===== src/rtl/svi_arb_pkg.sv =====
// rtl/svi_arb_pkg.sv - shared types, reset values and parameter check for the line arbiter
package svi_arb_pkg;

    typedef enum logic [1:0] {
        ST_IDLE = 2'd0,
        ST_OWN  = 2'd1,
        ST_TURN = 2'd2
    } arb_state_t;

    localparam arb_state_t RST_STATE    = ST_IDLE;
    localparam logic       RST_OVERRIDE = 1'b1;
    localparam logic       RST_PREEMPT  = 1'b0;

    function automatic bit params_ok(input int n_req, input int hold_max, input int turn_cycles);
        return (n_req >= 2) && (hold_max >= 1) && (turn_cycles >= 1);
    endfunction

endpackage


===== src/rtl/svi_line_arbiter_pick.sv =====
// rtl/svi_line_arbiter_pick.sv - combinational round-robin picker, first set request at or after i_start
module svi_rr_pick #(
    parameter int N_REQ = 4
) (
    input  logic [N_REQ-1:0]         i_req,
    input  logic [$clog2(N_REQ)-1:0] i_start,
    output logic                     o_found,
    output logic [$clog2(N_REQ)-1:0] o_idx
);

    localparam int OW = $clog2(N_REQ);

    logic [OW-1:0] w_pos;

    // Scan from the farthest candidate back to i_start so the nearest hit is written last.
    always_comb begin
        o_found = 1'b0;
        o_idx   = '0;
        w_pos   = '0;
        for (int k = N_REQ - 1; k >= 0; k--) begin
            w_pos = OW'((int'(i_start) + k) % N_REQ);
            if (i_req[w_pos]) begin
                o_found = 1'b1;
                o_idx   = w_pos;
            end
        end
    end

endmodule


===== src/rtl/svi_line_arbiter.sv =====
// rtl/svi_line_arbiter.sv - round-robin owner arbiter with bounded tenure and high-Z turnaround window
module svi_line_arbiter
    import svi_arb_pkg::*;
#(
    parameter int N_REQ       = 4,
    parameter int HOLD_MAX    = 8,
    parameter int TURN_CYCLES = 1
) (
    input  logic                     i_clk,
    input  logic                     i_rst,
    input  logic [N_REQ-1:0]         i_req,
    input  logic [N_REQ-1:0]         i_data,
    output logic [N_REQ-1:0]         o_gnt,
    output logic [$clog2(N_REQ)-1:0] o_owner,
    output logic                     o_override,
    output logic                     o_line_data,
    output logic                     o_preempt
);

    localparam int OW = $clog2(N_REQ);
    localparam int HW = $clog2(HOLD_MAX) + 1;
    localparam int TW = $clog2(TURN_CYCLES) + 1;

    localparam logic [HW-1:0] HOLD_LAST = HW'(HOLD_MAX - 1);
    localparam logic [TW-1:0] TURN_LAST = TW'(TURN_CYCLES - 1);
    localparam logic [OW-1:0] LAST_RST  = OW'(N_REQ - 1);

    if (!params_ok(N_REQ, HOLD_MAX, TURN_CYCLES)) begin : g_bad_params
        $error("svi_line_arbiter: illegal N_REQ/HOLD_MAX/TURN_CYCLES");
    end

    arb_state_t       r_state, w_state_nx;
    logic [N_REQ-1:0] r_gnt, w_gnt_nx;
    logic [OW-1:0]    r_owner, w_owner_nx;
    logic [OW-1:0]    r_last, w_last_nx;
    logic [HW-1:0]    r_hold_cnt, w_hold_nx;
    logic [TW-1:0]    r_turn_cnt, w_turn_nx;
    logic             r_override, w_override_nx;
    logic             r_preempt, w_preempt_nx;

    logic [OW-1:0]    w_start;
    logic             w_found;
    logic [OW-1:0]    w_idx;

    // Search begins just past the previous owner, making it lowest priority.
    assign w_start = (r_last == LAST_RST) ? '0 : r_last + OW'(1);

    svi_rr_pick #(
        .N_REQ(N_REQ)
    ) u_pick (
        .i_req  (i_req),
        .i_start(w_start),
        .o_found(w_found),
        .o_idx  (w_idx)
    );

    always_comb begin
        w_state_nx    = r_state;
        w_gnt_nx      = r_gnt;
        w_owner_nx    = r_owner;
        w_last_nx     = r_last;
        w_hold_nx     = r_hold_cnt;
        w_turn_nx     = r_turn_cnt;
        w_override_nx = r_override;
        w_preempt_nx  = 1'b0;
        case (r_state)
            ST_IDLE: begin
                if (w_found) begin
                    w_state_nx    = ST_OWN;
                    w_gnt_nx      = N_REQ'(1) << w_idx;
                    w_owner_nx    = w_idx;
                    w_hold_nx     = '0;
                    w_override_nx = 1'b0;
                end
            end
            ST_OWN: begin
                w_hold_nx = r_hold_cnt + HW'(1);
                if (!i_req[r_owner] || (r_hold_cnt == HOLD_LAST)) begin
                    w_state_nx    = ST_TURN;
                    w_gnt_nx      = '0;
                    w_override_nx = 1'b1;
                    w_last_nx     = r_owner;
                    w_turn_nx     = '0;
                    // A request drop wins over simultaneous expiry, so only flag a still-wanted line.
                    w_preempt_nx  = i_req[r_owner];
                end
            end
            ST_TURN: begin
                if (r_turn_cnt == TURN_LAST) begin
                    if (w_found) begin
                        w_state_nx    = ST_OWN;
                        w_gnt_nx      = N_REQ'(1) << w_idx;
                        w_owner_nx    = w_idx;
                        w_hold_nx     = '0;
                        w_override_nx = 1'b0;
                    end else begin
                        w_state_nx = ST_IDLE;
                    end
                end else begin
                    w_turn_nx = r_turn_cnt + TW'(1);
                end
            end
            default: begin
                w_state_nx    = ST_IDLE;
                w_gnt_nx      = '0;
                w_override_nx = 1'b1;
            end
        endcase
    end

    always_ff @(posedge i_clk) begin
        if (i_rst) begin
            r_state    <= RST_STATE;
            r_gnt      <= '0;
            r_owner    <= '0;
            r_last     <= LAST_RST;
            r_hold_cnt <= '0;
            r_turn_cnt <= '0;
            r_override <= RST_OVERRIDE;
            r_preempt  <= RST_PREEMPT;
        end else begin
            r_state    <= w_state_nx;
            r_gnt      <= w_gnt_nx;
            r_owner    <= w_owner_nx;
            r_last     <= w_last_nx;
            r_hold_cnt <= w_hold_nx;
            r_turn_cnt <= w_turn_nx;
            r_override <= w_override_nx;
            r_preempt  <= w_preempt_nx;
        end
    end

    assign o_gnt       = r_gnt;
    assign o_owner     = r_owner;
    assign o_override  = r_override;
    assign o_preempt   = r_preempt;
    assign o_line_data = r_override ? 1'b0 : i_data[r_owner];

endmodule

===== config.mk =====
export PLATFORM = asap7
export DESIGN_NAME = svi_line_arbiter
export DESIGN_NICKNAME = d
export VERILOG_FILES = /design/src/rtl/svi_arb_pkg.sv /design/src/rtl/svi_line_arbiter_pick.sv /design/src/rtl/svi_line_arbiter.sv
export SDC_FILE = /design/constraint.sdc
export NUM_CORES = 1
export LEC_CHECK = 0
export CORE_MARGIN = 3
export CORE_UTILIZATION = 40
export CORNER = TC
export CTS_BUF_LIST = BUFx4_ASAP7_75t_R BUFx8_ASAP7_75t_R
export CTS_CLUSTER_DIAMETER = 50
export DETAILED_ROUTE_END_ITERATION = 6
export DONT_BUFFER_PORTS = 1
export SYNTH_ARGS = -nofsm -noshare
export SYNTH_HDL_FRONTEND = slang
export SYNTH_SLANG_ARGS = --single-unit
export TNS_END_PERCENT = 20

===== constraint.sdc =====
# times in ps, capacitances in fF
create_clock -name i_clk -period 321 [get_ports i_clk]
set_input_delay 16.05 -clock i_clk [delete_from_list [all_inputs] [get_ports i_clk]]
set_output_delay 16.05 -clock i_clk [all_outputs]
set_load 0.5 [all_outputs]

==> results.txt <==
From synthesis to final layout, the design area changed by 10.86%. The area share of the largest cell type after synthesis is 34.41%. Synthesis inferred 16 register bits.

The via count of the first global-routing pass was 860. The endpoint required time on the critical path came out at 305 ps. The total power per unit cell area was 9638 mW/mm^2. Cell accounting for the most synthesized area: DFFHQNx1.

The clock net in this run drives a total of 16 sinks. Counting every instance in the synthesized netlist gives 110. In this run the vertical extent of the chip is 11.82 um.

For the DRC violation count after routing, the log shows 0. The clock passes through at most 2 buffers. Worst hold path class: in -> reg.

The logs give 31.20 um^2 for the core region area and 34.41% for the part of the Yosys area used for sequential elements. Setup violations remaining at the end of the flow were counted as 0. The worst setup skew after layout is 2.517 ps, and the final antenna-violating net count is 0.

The routed design has 282 um of wire. Row generation in the floorplan step produced 20 rows. Data arrives at the worst endpoint at 246 ps. The initial utilization of the core area, before any placement, comes to 43.46%.

Walking the worst path, the cells encountered are INVx1 > AO21x1 > OR2x2 > OA211x2. The root cell of the clock tree is BUFx4. Of the available clock period, the critical path in the final layout requires 81.78%. The run finished with clean final reports.

The first global-routing pass estimated 440 um of wire. After routing the design area is 15.03 um^2. Of the cells placed in the final design, the portion with a size suffix greater than 1 is 32.46%.

Summed over all failing endpoints, the final setup total negative slack is 0 ps. Clock tree synthesis inserted a total of 3 buffers. The slowest stage of the critical path belongs to the cell DFFHQNx1. Counting every net in the synthesized netlist gives 120. The number of gates resized after CTS came out at 0. In the post-synthesis netlist, the biggest area contributors are DFFHQNx1, NAND2x1, OA211x2, AO21x1, INVx1. Dividing the detail-routed via count by the number of cells gives 6.065. Derived from the worst setup path, the maximum achievable clock frequency is 3.809 GHz.

The final route contains 934 vias. Max-cap violations in this run came to 0. The cell class contributing the biggest share of worst-path delay was flip-flops. Overall die width: 11.82 um.

Clock-pin slew was measured on the worst setup and hold paths at 19 ps. For the area of placed instances, the log shows 14.51 um^2. The type of the worst setup path was reg -> out. The logs give 7.263 ps for the final worst hold slack and 0 for the total overflow reported by the global router.

The half-perimeter wire length after detailed placement came out at 231.2 um. The tools report the warning count from the yosys run as 1. The final net count was 126; the number of search-and-repair iterations in the first detailed-routing pass was 4.

The count of buffer and inverter cells on the critical path is 1, and the count of endpoints failing hold in the final timing report is 0. Total routing resource utilization after global routing: 2.509%. TritonCTS built the clock tree. At the pin with the least slew margin, the transition time is 66.37 ps.

In this run the tool buffered the top-level ports with 0 buffer cells. The largest stage delay on the critical path is 79 ps, and the worst slew margin relative to its limit is 79.26%. The run gives 50 ps as the worst-skew pair later-pin latency. The average detailed-routed wire length per instance was 1.831 um. The static leakage power is 11.57 nW, and the peak supply drop is 5.500 mV.

In this run, the number of DRC markers left after iteration 0 of detailed routing was 19. Largest net degree at the start of global routing: 11. The number of distinct library cell variants in the gate-level netlist after synthesis is 26.

In this run the worst path has a maximum fanout of 8. 0 antenna diodes ended up in the layout. The worst setup path is captured at a primary output. The final weighted congestion in routability-driven placement was 0.4688. The clock period could shrink to 262.5 ps. Floorplan die area: 139.8 um^2. Setup repair after global routing left no endpoint under its margin. The synthesized area per cell came out at 0.1233 um^2. The synthesized netlist occupies a cell area of 13.56 um^2. The worst setup path is launched from a flop. For the total count of max-transition violations in the final report, the log shows 0.

The logs give 1 for the CTS H-tree depth and 19 for the boundary pin count.
-- state kept, by name (all words and copies together), names as in the netlist --
name	count
o_owner	2
r_last	2
o_preempt	1
o_gnt	4
o_override	1
r_hold_cnt	4
r_state	2
-- worst reg2reg max path: stages, from the launching register on --
cell	delay [ps]
DFFHQNx1	79
NAND2x1	14
OA211x2	44
OR4x1	49
OAI21x1	20
AO32x2	30
-- kinds of logic (layout without fill, tap and decap cells) --
| group | Yosys count | count (layout) | synth area share [%] |
|---|---|---|---|
| and+or+nand+nor | 39 | 39 | 26.99 |
| buffers and inverters | 21 | 25 | 8.172 |
| DFF | 16 | 16 | 34.41 |
| AOI/OAI and AO/OA | 34 | 34 | 30.43 |
-- cell usage after synthesis --
cell      instances
INVx2             1
NAND3x1           1
OA31x2            2
AO21x1            9
OA21x2            5
BUFx6f            1
AO32x2            3
BUFx2             1
AO31x2            1
NOR3x1            2
OA211x2           7
AND2x2            5
BUFx3             1
AOI21x1           3
OR2x2             5
AO22x1            1
AO211x2           1
INVx1            17
OR4x1             2
DFFHQNx1         16
AO32x1            1
AND3x1            4
OR3x1             5
NAND2x1          10
NOR2x1            5
OAI21x1           1
-- power breakdown --
part           internal, mW  leakage, nW  total, mW  switching [mW]
Sequential           0.0664         3.56     0.0712         0.00479
Clock                0.0170        0.358     0.0343          0.0173
Combinational        0.0192         7.65     0.0394          0.0203
-- layer usage --
layer,vias to the layer above,wire (um),part of all wire (%),track usage (%)
M7,-,0,0,0
M6,0,0,0,0
M5,0,9,3.2,0.5565
M4,10,47,17,2.222
M3,52,106,38,3.946
M2,485,119,42,5.737
M1,387,-,-,-
-- worst paths after layout --
path                      endpoint               startpoint  slack (ps)  cells past startpoint
max                    o_line_data  o_owner[0]$_SDFFE_PP0P_          58                      4
min          o_gnt[3]$_SDFFE_PP0P_                 i_req[0]           7                      3
max reg2reg  o_gnt[1]$_SDFFE_PP0P_  o_owner[0]$_SDFFE_PP0P_          73                      5
min reg2reg  o_gnt[0]$_SDFFE_PP0P_    o_gnt[0]$_SDFFE_PP0P_          67                      2
-- area by class of cell --
type / instances / area [um^2]
tap: 40 / 1.166
multi-input combinational: 73 / 7.786
timing repair buffer: 4 / 0.3062
fill: 167 / 16.17
clock buffer: 3 / 0.3062
sequential: 16 / 4.666
inverter: 18 / 0.8019
-- per-stage QoR --
stage | setup WS (ps) | util [%] | cells | total power, mW
floorplan | 87.19 | - | 110 | 0.1094
detailed placement | 72.29 | 46.50 | 148 | 0.1121
CTS | 56.67 | 48.18 | 154 | 0.1462
global placement | 74.35 | 46.50 | 148 | 0.1119
finish | 58.49 | 48.18 | 154 | 0.1449
global route | 49.63 | 48.18 | 154 | 0.1497
-- placed cells by master, fill, tap and decap left out --
cell / instances
BUFx2: 3
OA211x2: 7
INVx2: 1
BUFx3: 1
OA31x2: 2
AND3x1: 4
NAND3x1: 1
OR4x1: 2
BUFx4: 3
DFFHQNx1: 16
INVx1: 17
AO31x2: 1
AND2x2: 5
AOI21x1: 3
AO21x1: 9
AO32x1: 1
NAND2x1: 10
AO211x2: 1
NOR2x1: 5
OA21x2: 5
OAI21x1: 1
AO22x1: 1
OR3x1: 5
OR2x2: 5
AO32x2: 3
NOR3x1: 2
-- repair_timing --
action                    4_1_cts  5_1_grt
hold buffers                    3        0
setup buffers                   0        0
hold endpoints to repair       10        0
No activity file was read; power rests on OpenSTA's default activity.
